The PDK used here is ASAP7 with modified .lib files: the timing, capacitance and power values were changed, while the .lef, .gds and wire RC files are unchanged. All results below are for the modified .lib, and differ from what the original PDK gives.

### src/rtl/debounce_bank.sv
// debounce_bank: multi-channel input debouncer for board-level signals.
// Each channel runs its own synchroniser and stable-time counter. It provides
// a debounced level, one-cycle rise/fall strobes, a busy flag and a
// saturating count of aborted (glitch) transitions.
module debounce_bank #(
    parameter int                NUM_CH        = 4,
    parameter int                STABLE_CYCLES = 16,
    parameter int                SYNC_STAGES   = 2,
    parameter logic [NUM_CH-1:0] INIT_LEVEL    = '0,
    parameter int                GLITCH_W      = 8
) (
    input  logic                         clk,
    input  logic                         rst,
    input  logic [NUM_CH-1:0]            din,
    input  logic                         glitch_clr,
    output logic [NUM_CH-1:0]            dout,
    output logic [NUM_CH-1:0]            rise,
    output logic [NUM_CH-1:0]            fall,
    output logic [NUM_CH-1:0]            busy,
    output logic [NUM_CH*GLITCH_W-1:0]   glitch_cnt
);

    localparam int                  CNT_W      = $clog2(STABLE_CYCLES);
    localparam logic [CNT_W-1:0]    CNT_LAST   = CNT_W'(STABLE_CYCLES - 1);
    localparam logic [GLITCH_W-1:0] GLITCH_MAX = '1;

    // A channel is counting exactly when its stable counter is non-zero.
    typedef enum logic {
        ST_IDLE  = 1'b0,
        ST_COUNT = 1'b1
    } ch_state_e;

    logic [NUM_CH-1:0]   sync_q [SYNC_STAGES];
    logic [NUM_CH-1:0]   sync_s;
    ch_state_e           state_s  [NUM_CH];
    logic [CNT_W-1:0]    cnt_q    [NUM_CH];
    logic [CNT_W-1:0]    cnt_d    [NUM_CH];
    logic [GLITCH_W-1:0] glitch_q [NUM_CH];
    logic [GLITCH_W-1:0] glitch_d [NUM_CH];
    logic [NUM_CH-1:0]   dout_q, dout_d;
    logic [NUM_CH-1:0]   rise_q, rise_d;
    logic [NUM_CH-1:0]   fall_q, fall_d;

    // Synchroniser chain: din enters stage 0, the last stage feeds the debounce logic.
    always_ff @(posedge clk) begin
        if (rst) begin
            for (int k = 0; k < SYNC_STAGES; k++) begin
                sync_q[k] <= INIT_LEVEL;
            end
        end else begin
            sync_q[0] <= din;
            for (int k = 1; k < SYNC_STAGES; k++) begin
                sync_q[k] <= sync_q[k-1];
            end
        end
    end

    assign sync_s = sync_q[SYNC_STAGES-1];

    // Decode per-channel state from the registered stable counter.
    always_comb begin
        for (int i = 0; i < NUM_CH; i++) begin
            state_s[i] = (cnt_q[i] == '0) ? ST_IDLE : ST_COUNT;
        end
    end

    // Next-state: start, extend, accept or abort a candidate transition per channel.
    always_comb begin
        dout_d = dout_q;
        rise_d = '0;
        fall_d = '0;
        for (int i = 0; i < NUM_CH; i++) begin
            cnt_d[i]    = cnt_q[i];
            glitch_d[i] = glitch_q[i];
            unique case (state_s[i])
                ST_IDLE: begin
                    if (sync_s[i] != dout_q[i]) begin
                        cnt_d[i] = CNT_W'(1);
                    end
                end
                ST_COUNT: begin
                    if (sync_s[i] == dout_q[i]) begin
                        // Input fell back before it was stable long enough.
                        cnt_d[i] = '0;
                        if (glitch_q[i] != GLITCH_MAX) begin
                            glitch_d[i] = glitch_q[i] + GLITCH_W'(1);
                        end
                    end else if (cnt_q[i] == CNT_LAST) begin
                        dout_d[i] = sync_s[i];
                        rise_d[i] = sync_s[i];
                        fall_d[i] = ~sync_s[i];
                        cnt_d[i]  = '0;
                    end else begin
                        cnt_d[i] = cnt_q[i] + CNT_W'(1);
                    end
                end
                default: cnt_d[i] = '0;
            endcase
            // Clearing wins over an increment on the same edge.
            if (glitch_clr) begin
                glitch_d[i] = '0;
            end
        end
    end

    // State registers; reset forces the initial level without emitting strobes.
    always_ff @(posedge clk) begin
        if (rst) begin
            dout_q <= INIT_LEVEL;
            rise_q <= '0;
            fall_q <= '0;
            for (int i = 0; i < NUM_CH; i++) begin
                cnt_q[i]    <= '0;
                glitch_q[i] <= '0;
            end
        end else begin
            dout_q <= dout_d;
            rise_q <= rise_d;
            fall_q <= fall_d;
            for (int i = 0; i < NUM_CH; i++) begin
                cnt_q[i]    <= cnt_d[i];
                glitch_q[i] <= glitch_d[i];
            end
        end
    end

    // Output mapping: busy is derived from the registered counter state.
    always_comb begin
        dout       = dout_q;
        rise       = rise_q;
        fall       = fall_q;
        busy       = '0;
        glitch_cnt = '0;
        for (int i = 0; i < NUM_CH; i++) begin
            busy[i]                             = (state_s[i] == ST_COUNT);
            glitch_cnt[i*GLITCH_W +: GLITCH_W] = glitch_q[i];
        end
    end

endmodule

### config.mk
export PLATFORM = asap7
export DESIGN_NAME = debounce_bank
export DESIGN_NICKNAME = d
export VERILOG_FILES = /design/src/rtl/debounce_bank.sv
export SDC_FILE = /design/constraint.sdc
export NUM_CORES = 1
export LEC_CHECK = 0
export BUFFER_PORTS_ARGS = -buffer_cell BUFx2_ASAP7_75t_R
export CAP_MARGIN = 30
export CORE_ASPECT_RATIO = 1.75
export CORE_UTILIZATION = 56
export CORNER = TC
export CTS_CLUSTER_SIZE = 24
export DETAILED_ROUTE_END_ITERATION = 7
export GPL_TIMING_DRIVEN = 0
export MAX_ROUTING_LAYER = M5
export PLACE_DENSITY = 0.81
export SYNTH_ARGS = -nofsm -noshare
export SYNTH_HDL_FRONTEND = slang
export SYNTH_SLANG_ARGS = --single-unit
export TC_NLDM_LIB_FILES = /design/modified/asap7sc7p5t_AO_RVT_TT_nldm_211120.lib /design/modified/asap7sc7p5t_INVBUF_RVT_TT_nldm_220122.lib /design/modified/asap7sc7p5t_OA_RVT_TT_nldm_211120.lib /design/modified/asap7sc7p5t_SIMPLE_RVT_TT_nldm_211120.lib /design/modified/asap7sc7p5t_SEQ_RVT_TT_nldm_220123.lib
### constraint.sdc
# times in ps, capacitances in fF
create_clock -name clk -period 408 [get_ports clk]
set_input_delay 0 -clock clk [delete_from_list [all_inputs] [get_ports clk]]
set_output_delay 0 -clock clk [all_outputs]
set_load 2 [all_outputs]
### asap7_excerpts/config.mk
# From asap7/config.mk (excerpt)
# The design's config.mk overrides what is set with ?=.
export DONT_USE_CELLS          = *x1p*_ASAP7* *xp*_ASAP7*
export DONT_USE_CELLS          += SDF* ICG*
export IO_PLACER_H             ?= M4
export IO_PLACER_V             ?= M5
export PLACE_DENSITY ?= 0.60
export MIN_ROUTING_LAYER       ?= M2
export MIN_CLK_ROUTING_LAYER   ?= M4
export MAX_ROUTING_LAYER       ?= M7
### asap7_excerpts/tech.lef
# From asap7/lef/asap7_tech_1x_201209.lef (excerpt)
LAYER M1
  TYPE ROUTING ;
  DIRECTION VERTICAL ;
  PITCH 0.036 ;
  WIDTH 0.018 ;
END M1
LAYER M2
  TYPE ROUTING ;
  DIRECTION HORIZONTAL ;
  WIDTH 0.018 ;
  PITCH 0.045 0.036 ;
END M2
LAYER M3
  TYPE ROUTING ;
  DIRECTION VERTICAL ;
  PITCH 0.036 ;
  WIDTH 0.018 ;
END M3
LAYER M4
  TYPE ROUTING ;
  DIRECTION HORIZONTAL ;
  PITCH 0.048 ;
  WIDTH 0.024 ;
END M4
LAYER M5
  TYPE ROUTING ;
  DIRECTION VERTICAL ;
  PITCH 0.048 ;
  WIDTH 0.024 ;
END M5
LAYER M6
  TYPE ROUTING ;
  DIRECTION HORIZONTAL ;
  PITCH 0.064 ;
  WIDTH 0.032 ;
END M6
LAYER M7
  TYPE ROUTING ;
  DIRECTION VERTICAL ;
  PITCH 0.064 ;
  WIDTH 0.032 ;
  TYPE ROUTING ;
  DIRECTION VERTICAL ;
END M7
# From asap7/lef/asap7sc7p5t_28_R_1x_220121a.lef (excerpt)
SITE asap7sc7p5t
  CLASS CORE ;
  SIZE 0.054 BY 0.270 ;
END asap7sc7p5t
### asap7_excerpts/setRC.tcl
# From asap7/setRC.tcl (excerpt)
# kohm/um and fF/um, for estimates until the routed wires are extracted.
set_layer_rc -layer M2 -resistance 4.62311E-02 -capacitance 1.84542E-01
set_layer_rc -layer M3 -resistance 3.63251E-02 -capacitance 1.53955E-01
set_layer_rc -layer M4 -resistance 2.03083E-02 -capacitance 1.89434E-01
set_layer_rc -layer M5 -resistance 1.93005E-02 -capacitance 1.71593E-01
set_layer_rc -layer M6 -resistance 1.18619E-02 -capacitance 1.76146E-01
set_layer_rc -layer M7 -resistance 1.25311E-02 -capacitance 1.47030E-01
set_wire_rc -signal -resistance 3.23151E-02 -capacitance 1.73323E-01
set_wire_rc -clock -resistance 5.13971E-02 -capacitance 1.44549E-01
### asap7_excerpts/modified/cells.lib
/* modified .lib: these are not the original PDK's values */
/* Excerpt of the modified library that the flow read. It holds, for a selection of cell families,
   the type with the most total area after synthesis. It also covers part of the worst setup path
   after synthesis. Delay tables are given for some arcs of that path, cut to the rows and columns
   near its slews and loads. Of an arc's conditions, only those that set its delay on the path are
   kept. Further tables are examples, with their first few index points only. All files have the
   units and conditions of the first. Everything else is left out. */
/* /design/modified/asap7sc7p5t_AO_RVT_TT_nldm_211120.lib (modified) */
library (asap7sc7p5t_AO_RVT_TT_nldm_211120) {
  delay_model : table_lookup;
  capacitive_load_unit (1,ff);
  leakage_power_unit : "1pW";
  time_unit : "1ps";
  voltage_unit : "1V";
  input_threshold_pct_fall : 50;
  input_threshold_pct_rise : 50;
  nom_voltage : 0.7;
  output_threshold_pct_fall : 50;
  output_threshold_pct_rise : 50;
  slew_lower_threshold_pct_fall : 10;
  slew_lower_threshold_pct_rise : 10;
  slew_upper_threshold_pct_fall : 90;
  slew_upper_threshold_pct_rise : 90;
  lu_table_template (delay_template_7x7_x1) {
    variable_1 : input_net_transition;
    variable_2 : total_output_net_capacitance;
  }
  cell (AOI21x1_ASAP7_75t_R) {
    area : 0.11664;
    leakage_power () {
      value : 60.9403;
    }
    pin (Y) {
      direction : output;
      function : "(!A1 * !B) + (!A2 * !B)";
      max_capacitance : 23.04;
      timing () {
        related_pin : "A1";
        timing_sense : negative_unate;
        timing_type : combinational;
        cell_rise (delay_template_7x7_x1) {
          index_1 ("5, 10");
          index_2 ("0.36, 0.72, 1.44");
          values ( \
            "8.05951, 9.56674, 12.4629", \
            "9.28971, 10.7826, 13.6961" \
          );
        }
      }
    }
    pin (A1) {
      direction : input;
      capacitance : 1.22377;
    }
    pin (A2) {
      direction : input;
      capacitance : 1.05962;
    }
    pin (B) {
      direction : input;
      capacitance : 1.24781;
    }
  }
}
/* /design/modified/asap7sc7p5t_INVBUF_RVT_TT_nldm_220122.lib (modified) */
library (asap7sc7p5t_INVBUF_RVT_TT_nldm_211120) {
  lu_table_template (delay_template_7x7_x1) {
    variable_1 : input_net_transition;
    variable_2 : total_output_net_capacitance;
  }
  power_lut_template (power_template_7x7_x1) {
    variable_1 : input_transition_time;
    variable_2 : total_output_net_capacitance;
  }
  cell (BUFx2_ASAP7_75t_R) {
    area : 0.0729;
    leakage_power () {
      value : 72.3058;
    }
    pin (Y) {
      direction : output;
      function : "A";
      max_capacitance : 92.16;
    }
    pin (A) {
      direction : input;
      capacitance : 0.699905;
    }
  }
  cell (BUFx3_ASAP7_75t_R) {
    area : 0.08748;
    pin (Y) {
      direction : output;
      function : "A";
      max_capacitance : 92.16;
      timing () {
        related_pin : "A";
        timing_sense : positive_unate;
        timing_type : combinational;
        cell_fall (delay_template_7x7_x1) {
          index_1 ("10, 20");
          index_2 ("1.44, 2.88, 5.76");
          values ( \
            "21.4495, 24.0627, 28.4586", \
            "25.7663, 28.3566, 32.7282" \
          );
        }
      }
    }
    pin (A) {
      direction : input;
      capacitance : 0.824763;
    }
  }
  cell (INVx1_ASAP7_75t_R) {
    area : 0.04374;
    leakage_power () {
      value : 18.4172;
    }
    pin (Y) {
      direction : output;
      function : "!A";
      max_capacitance : 46.08;
      timing () {
        related_pin : "A";
        timing_sense : negative_unate;
        timing_type : combinational;
        cell_rise (delay_template_7x7_x1) {
          index_1 ("5, 10, 20");
          index_2 ("0.72, 1.44");
          values ( \
            "7.11436, 10.1365", \
            "8.96034, 11.9644", \
            "11.941, 15.7267" \
          );
        }
      }
      internal_power () {
        related_pin : "A";
        rise_power (power_template_7x7_x1) {
          index_1 ("5, 10");
          index_2 ("0.72, 1.44, 2.88");
          values ( \
            "0.18358, 0.188383, 0.191628", \
            "0.175518, 0.180049, 0.181437" \
          );
        }
      }
    }
    pin (A) {
      direction : input;
      capacitance : 0.632327;
    }
  }
}
/* /design/modified/asap7sc7p5t_OA_RVT_TT_nldm_211120.lib (modified) */
library (asap7sc7p5t_OA_RVT_TT_nldm_211120) {
  lu_table_template (delay_template_7x7_x1) {
    variable_1 : input_net_transition;
    variable_2 : total_output_net_capacitance;
  }
  cell (OA211x2_ASAP7_75t_R) {
    area : 0.11664;
    leakage_power () {
      value : 123.588;
    }
    pin (Y) {
      direction : output;
      function : "(A1 * B * C) + (A2 * B * C)";
      max_capacitance : 92.16;
      timing () {
        related_pin : "B";
        timing_sense : positive_unate;
        timing_type : combinational;
        when : "(A1 * A2 * C)";
        cell_fall (delay_template_7x7_x1) {
          index_1 ("5, 10, 20");
          index_2 ("1.44, 2.88");
          values ( \
            "40.3535, 44.964", \
            "42.3607, 47.0098", \
            "46.1562, 50.7828" \
          );
        }
      }
    }
    pin (A1) {
      direction : input;
      capacitance : 0.458806;
    }
    pin (A2) {
      direction : input;
      capacitance : 0.485894;
    }
    pin (B) {
      direction : input;
      capacitance : 0.370183;
    }
    pin (C) {
      direction : input;
      capacitance : 0.380187;
    }
  }
}
/* /design/modified/asap7sc7p5t_SIMPLE_RVT_TT_nldm_211120.lib (modified) */
library (asap7sc7p5t_SIMPLE_RVT_TT_nldm_211120) {
  lu_table_template (delay_template_7x7_x1) {
    variable_1 : input_net_transition;
    variable_2 : total_output_net_capacitance;
  }
  power_lut_template (power_template_7x7_x1) {
    variable_1 : input_transition_time;
    variable_2 : total_output_net_capacitance;
  }
  cell (AND3x1_ASAP7_75t_R) {
    area : 0.08748;
    leakage_power () {
      value : 41.3116;
    }
    pin (Y) {
      direction : output;
      function : "(A * B * C)";
      max_capacitance : 46.08;
      timing () {
        related_pin : "A";
        timing_sense : positive_unate;
        timing_type : combinational;
        cell_rise (delay_template_7x7_x1) {
          index_1 ("5, 10, 20");
          index_2 ("0.72, 1.44");
          values ( \
            "22.5603, 26.4562", \
            "23.895, 27.8396", \
            "26.8471, 30.6782" \
          );
        }
      }
      internal_power () {
        related_pin : "C";
        rise_power (power_template_7x7_x1) {
          index_1 ("5, 10");
          index_2 ("0.72, 1.44, 2.88");
          values ( \
            "0.105765, 0.110378, 0.115337", \
            "0.102287, 0.106689, 0.111678" \
          );
        }
      }
    }
    pin (A) {
      direction : input;
      capacitance : 0.713604;
    }
    pin (B) {
      direction : input;
      capacitance : 0.669148;
    }
    pin (C) {
      direction : input;
      capacitance : 0.668271;
    }
  }
  cell (NAND2x1_ASAP7_75t_R) {
    area : 0.08748;
    leakage_power () {
      value : 62.0401;
    }
    pin (Y) {
      direction : output;
      function : "(!A) + (!B)";
      max_capacitance : 46.08;
      timing () {
        related_pin : "A";
        timing_sense : negative_unate;
        timing_type : combinational;
        cell_rise (delay_template_7x7_x1) {
          index_1 ("5, 10");
          index_2 ("0.72, 1.44, 2.88");
          values ( \
            "12.6601, 16.2764, 23.3298", \
            "14.7528, 18.4879, 25.5178" \
          );
        }
      }
    }
    pin (A) {
      direction : input;
      capacitance : 0.950576;
    }
    pin (B) {
      direction : input;
      capacitance : 0.950718;
    }
  }
  cell (NOR2x1_ASAP7_75t_R) {
    area : 0.08748;
    leakage_power () {
      value : 45.1345;
    }
    pin (Y) {
      direction : output;
      function : "(!A * !B)";
      max_capacitance : 46.08;
      timing () {
        related_pin : "A";
        timing_sense : negative_unate;
        timing_type : combinational;
        cell_rise (delay_template_7x7_x1) {
          index_1 ("5, 10, 20");
          index_2 ("0.72, 1.44");
          values ( \
            "7.21701, 9.39869", \
            "8.38622, 10.5851", \
            "10.2426, 12.6894" \
          );
        }
      }
    }
    pin (A) {
      direction : input;
      capacitance : 0.971319;
    }
    pin (B) {
      direction : input;
      capacitance : 0.986665;
    }
  }
  cell (OR3x1_ASAP7_75t_R) {
    area : 0.08748;
    leakage_power () {
      value : 60.2598;
    }
    pin (Y) {
      direction : output;
      function : "(A) + (B) + (C)";
      max_capacitance : 46.08;
    }
    pin (A) {
      direction : input;
      capacitance : 0.834028;
    }
    pin (B) {
      direction : input;
      capacitance : 0.779817;
    }
    pin (C) {
      direction : input;
      capacitance : 0.780221;
    }
  }
  cell (OR4x1_ASAP7_75t_R) {
    area : 0.10206;
    pin (Y) {
      direction : output;
      function : "(A) + (B) + (C) + (D)";
      max_capacitance : 46.08;
      timing () {
        related_pin : "D";
        timing_sense : positive_unate;
        timing_type : combinational;
        cell_fall (delay_template_7x7_x1) {
          index_1 ("20, 40");
          index_2 ("0.72, 1.44, 2.88");
          values ( \
            "48.6453, 53.6626, 61.7771", \
            "52.8423, 57.8449, 65.9184" \
          );
        }
      }
    }
    pin (A) {
      direction : input;
      capacitance : 0.840607;
    }
    pin (B) {
      direction : input;
      capacitance : 0.778116;
    }
    pin (C) {
      direction : input;
      capacitance : 0.772366;
    }
    pin (D) {
      direction : input;
      capacitance : 0.799797;
    }
  }
  cell (OR4x2_ASAP7_75t_R) {
    area : 0.11664;
    pin (Y) {
      direction : output;
      function : "(A) + (B) + (C) + (D)";
      max_capacitance : 92.16;
      timing () {
        related_pin : "D";
        timing_sense : positive_unate;
        timing_type : combinational;
        cell_fall (delay_template_7x7_x1) {
          index_1 ("10, 20, 40");
          index_2 ("2.88, 5.76");
          values ( \
            "62.9778, 72.0918", \
            "65.2494, 74.3807", \
            "69.4003, 78.5012" \
          );
        }
      }
    }
    pin (A) {
      direction : input;
      capacitance : 0.837895;
    }
    pin (B) {
      direction : input;
      capacitance : 0.777724;
    }
    pin (C) {
      direction : input;
      capacitance : 0.773137;
    }
    pin (D) {
      direction : input;
      capacitance : 0.797691;
    }
  }
  cell (XOR2x2_ASAP7_75t_R) {
    area : 0.16038;
    leakage_power () {
      value : 86.1462;
    }
    pin (Y) {
      direction : output;
      function : "(A * !B) + (!A * B)";
      max_capacitance : 92.16;
      timing () {
        related_pin : "B";
        timing_sense : positive_unate;
        timing_type : combinational;
        when : "!A";
        cell_fall (delay_template_7x7_x1) {
          index_1 ("40, 80");
          index_2 ("2.88, 5.76");
          values ( \
            "41.1616, 47.4356", \
            "49.5005, 55.9818" \
          );
        }
      }
    }
    pin (A) {
      direction : input;
      capacitance : 0.874795;
    }
    pin (B) {
      direction : input;
      capacitance : 0.923429;
    }
  }
}
/* /design/modified/asap7sc7p5t_SEQ_RVT_TT_nldm_220123.lib (modified) */
library (asap7sc7p5t_SEQ_RVT_TT_nldm_220123) {
  lu_table_template (delay_template_7x7) {
    variable_1 : input_net_transition;
    variable_2 : total_output_net_capacitance;
  }
  power_lut_template (passive_power_template_7x1) {
    variable_1 : input_transition_time;
  }
  cell (DFFHQNx1_ASAP7_75t_R) {
    area : 0.2916;
    leakage_power () {
      value : 112.571;
    }
    pin (QN) {
      direction : output;
      function : "IQN";
      max_capacitance : 46.08;
      timing () {
        related_pin : "CLK";
        timing_sense : non_unate;
        timing_type : rising_edge;
        cell_fall (delay_template_7x7) {
          index_1 ("5, 10, 20");
          index_2 ("2.88, 5.76");
          values ( \
            "61.8921, 74.9398", \
            "63.7173, 76.7653", \
            "67.152, 80.2033" \
          );
        }
      }
    }
    pin (CLK) {
      direction : input;
      capacitance : 0.674125;
      internal_power () {
        when : "(!D * !QN)";
        fall_power (passive_power_template_7x1) {
          index_1 ("5, 10, 20");
          values ( \
            "0.56236, 0.558997, 0.553216" \
          );
        }
      }
    }
    pin (D) {
      direction : input;
      capacitance : 0.793527;
    }
    ff (IQN,IQNN) {
      clocked_on : "CLK";
      next_state : "!D";
    }
  }
}
# results with the modified .lib
Use of the excerpt's cells after synthesis
{"lib_cell": "DFFHQNx1", "n": 68, "total_area_um2": 19.829}
{"lib_cell": "AND3x1", "n": 38, "total_area_um2": 3.324}
{"lib_cell": "INVx1", "n": 55, "total_area_um2": 2.406}
{"lib_cell": "NAND2x1", "n": 22, "total_area_um2": 1.925}
{"lib_cell": "OR3x1", "n": 20, "total_area_um2": 1.750}
{"lib_cell": "NOR2x1", "n": 16, "total_area_um2": 1.400}
{"lib_cell": "OA211x2", "n": 11, "total_area_um2": 1.283}
{"lib_cell": "XOR2x2", "n": 8, "total_area_um2": 1.283}
{"lib_cell": "OR4x1", "n": 12, "total_area_um2": 1.225}
{"lib_cell": "BUFx2", "n": 14, "total_area_um2": 1.021}
{"lib_cell": "AOI21x1", "n": 6, "total_area_um2": 0.700}
{"lib_cell": "OR4x2", "n": 2, "total_area_um2": 0.233}
{"lib_cell": "BUFx3", "n": 2, "total_area_um2": 0.175}
{"lib_cell": "other types (9)", "n": 51, "total_area_um2": 5.220}
{"lib_cell": "all cells", "n": 325, "total_area_um2": 41.772}

Cell delays on the worst setup path before layout
No wires, ideal clock.
{"block": "synth_launch", "kind": "reg2reg", "launch_clk_at_ps": 0.0}
{"lib_cell": "DFFHQNx1", "pins": "CLK to QN", "edge_in_out": "rise to fall", "input_slew_ps": 0.0, "fanout": 4, "load_fF": 3.49, "cell_delay_ps": 62.8, "t_out_ps": 62.8}
{"lib_cell": "XOR2x2", "pins": "B to Y", "edge_in_out": "fall to fall", "input_slew_ps": 40.7, "fanout": 5, "load_fF": 3.47, "cell_delay_ps": 42.6, "t_out_ps": 105.4}
{"lib_cell": "OR4x2", "pins": "D to Y", "edge_in_out": "fall to fall", "input_slew_ps": 20.1, "fanout": 7, "load_fF": 5.37, "cell_delay_ps": 73.2, "t_out_ps": 178.6}
{"lib_cell": "OR4x1", "pins": "D to Y", "edge_in_out": "fall to fall", "input_slew_ps": 38.5, "fanout": 2, "load_fF": 1.78, "cell_delay_ps": 59.5, "t_out_ps": 238.1}
{"lib_cell": "OR4x1", "pins": "D to Y", "edge_in_out": "fall to fall", "input_slew_ps": 27.2, "fanout": 1, "load_fF": 0.36, "cell_delay_ps": 47.7, "t_out_ps": 285.7}
{"lib_cell": "OA211x2", "pins": "B to Y", "edge_in_out": "fall to fall", "input_slew_ps": 14.9, "fanout": 1, "load_fF": 0.82, "cell_delay_ps": 42.2, "t_out_ps": 328.0}
{"lib_cell": "BUFx3", "pins": "A to Y", "edge_in_out": "fall to fall", "input_slew_ps": 15.5, "fanout": 1, "load_fF": 0.79, "cell_delay_ps": 22.6, "t_out_ps": 350.6}
{"block": "synth_path_end", "t_arrival_ps": 350.6, "required_time_ps": 402.2, "path_slack_ps": 51.6}

# results with the modified .lib
==> results_dict.tcl <==
set metrics [dict create \
    final_cell_mix "BUFx2, DFFHQNx1, INVx1" \
    setup_violations 0 \
    post-route-min-period_ps 375 \
    clock.fmax_mhz 2670 \
    p_clk_share_pct 41.6 \
    worstReg2RegEnd "glitch_q[2][6]" \
    synth_seq_area_share_pct 47.5 \
    clkTransAtPathRegs_ps 30 \
    critical-path-max-stage-delay_ps 76 \
    syn_avg_cell_area_um2 0.129 \
    initial_core_util_pct 56.8 \
    crit_type "reg2reg" \
    rrSetupSlack_ps 33 \
    die_w_um 8.53 \
    tightestPinTransition_ps 76.7 \
    layout.nets 416 \
    syn2layout_area_growth_pct 22.3 \
    ys_seq_elements 68 \
    vias 2864 \
    power_leakage_nw 24.9 \
    final_max_slew_viol_count 0 \
    maxSlewHeadroom_pct 76.0 \
    hold_viol_final 0 \
    ant_nets 0 \
    power_density_mw_per_mm2 7060 \
    min_to "glitch_q[2][7]" \
    wl_per_cell_um 1.41 \
    cts-root-buf "BUFx4" \
    p_comb_share_pct 4.4 \
    num_io_pins 55 \
    holdPathStages 5 \
    grt_max_degree 11 \
    clockBufferDepth 2 \
    worst-path-max-fanout 7 \
    switching_share_pct 26.4 \
    worst-path-buf-inv 1 \
    p_int_mw 0.265 \
    netlist_instances 325 \
    track_usage_pct 10.6 \
    status "finished, final reports clean" \
    core.rowCount 42 \
    final_cells 498 \
    syn_nets 332 \
    die_area_um2 114 \
    drc 0 \
    fin_util_pct 69.5 \
    synth_area_um2 41.8 \
    cts_max_level 3 \
    via_per_inst 5.75 \
    skew_ps 5.17 \
    finalCritPeriodShare_pct 91.9 \
    dr.pass1.iters 3 \
    yosys-top-cells-area "DFFHQNx1, AND3x1, INVx1, NAND2x1, OR3x1" \
    layout_commonest_cell "BUFx2" \
    cts_resized 0 \
    p_seq_share_pct 54.0 \
    power.switching_mw 0.0954 \
    cts_buffers 9 \
    synth_ff_type "DFFHQNx1" \
    critPathArrivalTime_ps 452 \
    ir_drop_v 0.00198 \
    slowest_stage "OR4x2" \
    rr_startpoint "sync_q[0][6]" \
    grt_pass1_vias 2804 \
    drt-initial-drc-count 36 \
    yosysTopAreaCellShare_pct 47.5 \
    grt_setup_unrepaired "false" \
    drive_gt1_share_pct 37.2 \
    dp_cells 463 \
    drv_cap 0 \
    hp-class "in2reg" \
    path_delay_family "simple AND/OR/NAND/NOR gates" \
    end_kind "register" \
    cp.required_ps 485 \
    antenna-diode-count 0 \
    hp-start "glitch_clr" \
    grt_overflow 0 \
    rr_worst_depth 6 \
    synthDistinctLibCells 22 \
    numPortBuffers 54 \
    clk-insertion-delay-late_ps 79 \
    gp_congestion 0.557 \
    drt-total-wl_um 700 \
    die_y_um 13.4 \
    core_um2 73.5 \
    async_flop_share_pct 0 \
    yosys.area.top_type "DFFHQNx1" \
    grt_pass1_wl_um 1170 \
    cts_tree "built" \
    timing.critical_path.mode_cell "OR4x1" \
    setup_tns_ps 0 \
    cts.sinks 68 \
    worst-path-stages 6 \
    critPathLaunchType "register" \
    yosys_warnings 1 \
    crit_chain "XOR2x2 > OR4x2 > OR4x1 > OR4x1 > OA211x2 > BUFx3" \
    hpwl_um 515 \
]
-- what timing repair did --
| action | in CTS | in global routing |
|---|---|---|
| hold endpoints to repair | 17 | 0 |
| setup buffers | 0 | 0 |
| hold buffers | 19 | 0 |
-- worst reg2reg max path: stages, from the launching register on --
cell and delay, ps:
DFFHQNx1 74, XOR2x2 44, OR4x2 77, OR4x1 63, OR4x1 49, OA211x2 43
BUFx3 23
-- state kept, by name (all words and copies together) (netlist names) --
register	count
glitch_q	32
cnt_q	16
sync_q	8
dout	4
fall	4
rise	4
-- layout make-up --
type                            count  area, µm²
Timing Repair Buffer               73       5.32
Clock buffer                       15       1.49
Clock inverter                      1     0.0729
Fill cell                         406       22.4
Buffer                             16       1.20
Tap cell                           84       2.45
Multi-Input combinational cell    186       18.3
Sequential cell                    68       19.8
Inverter                           55       2.41
-- worst max-delay path by stage --
stage                            start              to  slack, ps
after floorplan           sync_q[0][6]  glitch_q[2][6]         52
after global placement    sync_q[0][6]  glitch_q[2][6]         43
after detailed placement  sync_q[0][6]  glitch_q[2][6]         40
after CTS                 sync_q[0][6]  glitch_q[2][6]         34
after global routing      sync_q[0][6]  glitch_q[2][6]         26
final                     sync_q[0][6]  glitch_q[2][6]         33
-- metal layers --
layer	track usage, %	wire length, µm	vias up
M5	4.41	34	0
M1	-	-	1224
M3	17.4	371	119
M6	-	0	0
M7	-	0	-
M2	15.3	250	1476
M4	2.45	44	45
-- metrics by stage --
stage / hold slack [ps] / cell area (µm²) / total power, mW / setup WS, ps
global placement: 26.4 / 48.2 / 0.216 / 43.3
CTS: 0.0420 / 51.1 / 0.363 / 34.2
global route: 0.651 / 51.1 / 0.369 / 25.8
floorplan: 6.68 / 41.8 / 0.213 / 51.6
detailed placement: 26.6 / 48.2 / 0.216 / 40.3
finish: 4.59 / 51.1 / 0.361 / 33.1
-- cell usage after synthesis, drive strengths merged (5+ instances only) --
cell	instances
XOR2	8
OA211	11
AND3	38
DFFHQN	68
AO21	5
BUF	16
AOI21	6
OR3	20
INV	55
NOR2	16
NAND2	22
OR2	12
OR4	14
AND2	11
OAI21	10
-- power by group through the flow --
stage / clock network [mW] / logic (mW) / registers [mW]
3_5_place_dp: 0 / 0.0125 / 0.204
3_3_place_gp: 0 / 0.0124 / 0.204
4_1_cts: 0.152 / 0.0158 / 0.195
5_1_grt: 0.158 / 0.0165 / 0.195
6_report: 0.150 / 0.0158 / 0.195
2_1_floorplan: 0 / 0.00935 / 0.203
-- cells by family (layout without fill, tap and decap cells) --
group                     count (synthesis)  after routing  share of synthesized area, %
and+or+nand+nor                         141            141                          30.6
buffers and inverters                    71            160                          8.62
DFF                                      68             68                          47.5
AOI/OAI and AO/OA                        34             34                          9.08
xor gates and xnor gates                 11             11                          4.22
Power figures use the tool's default switching activity.
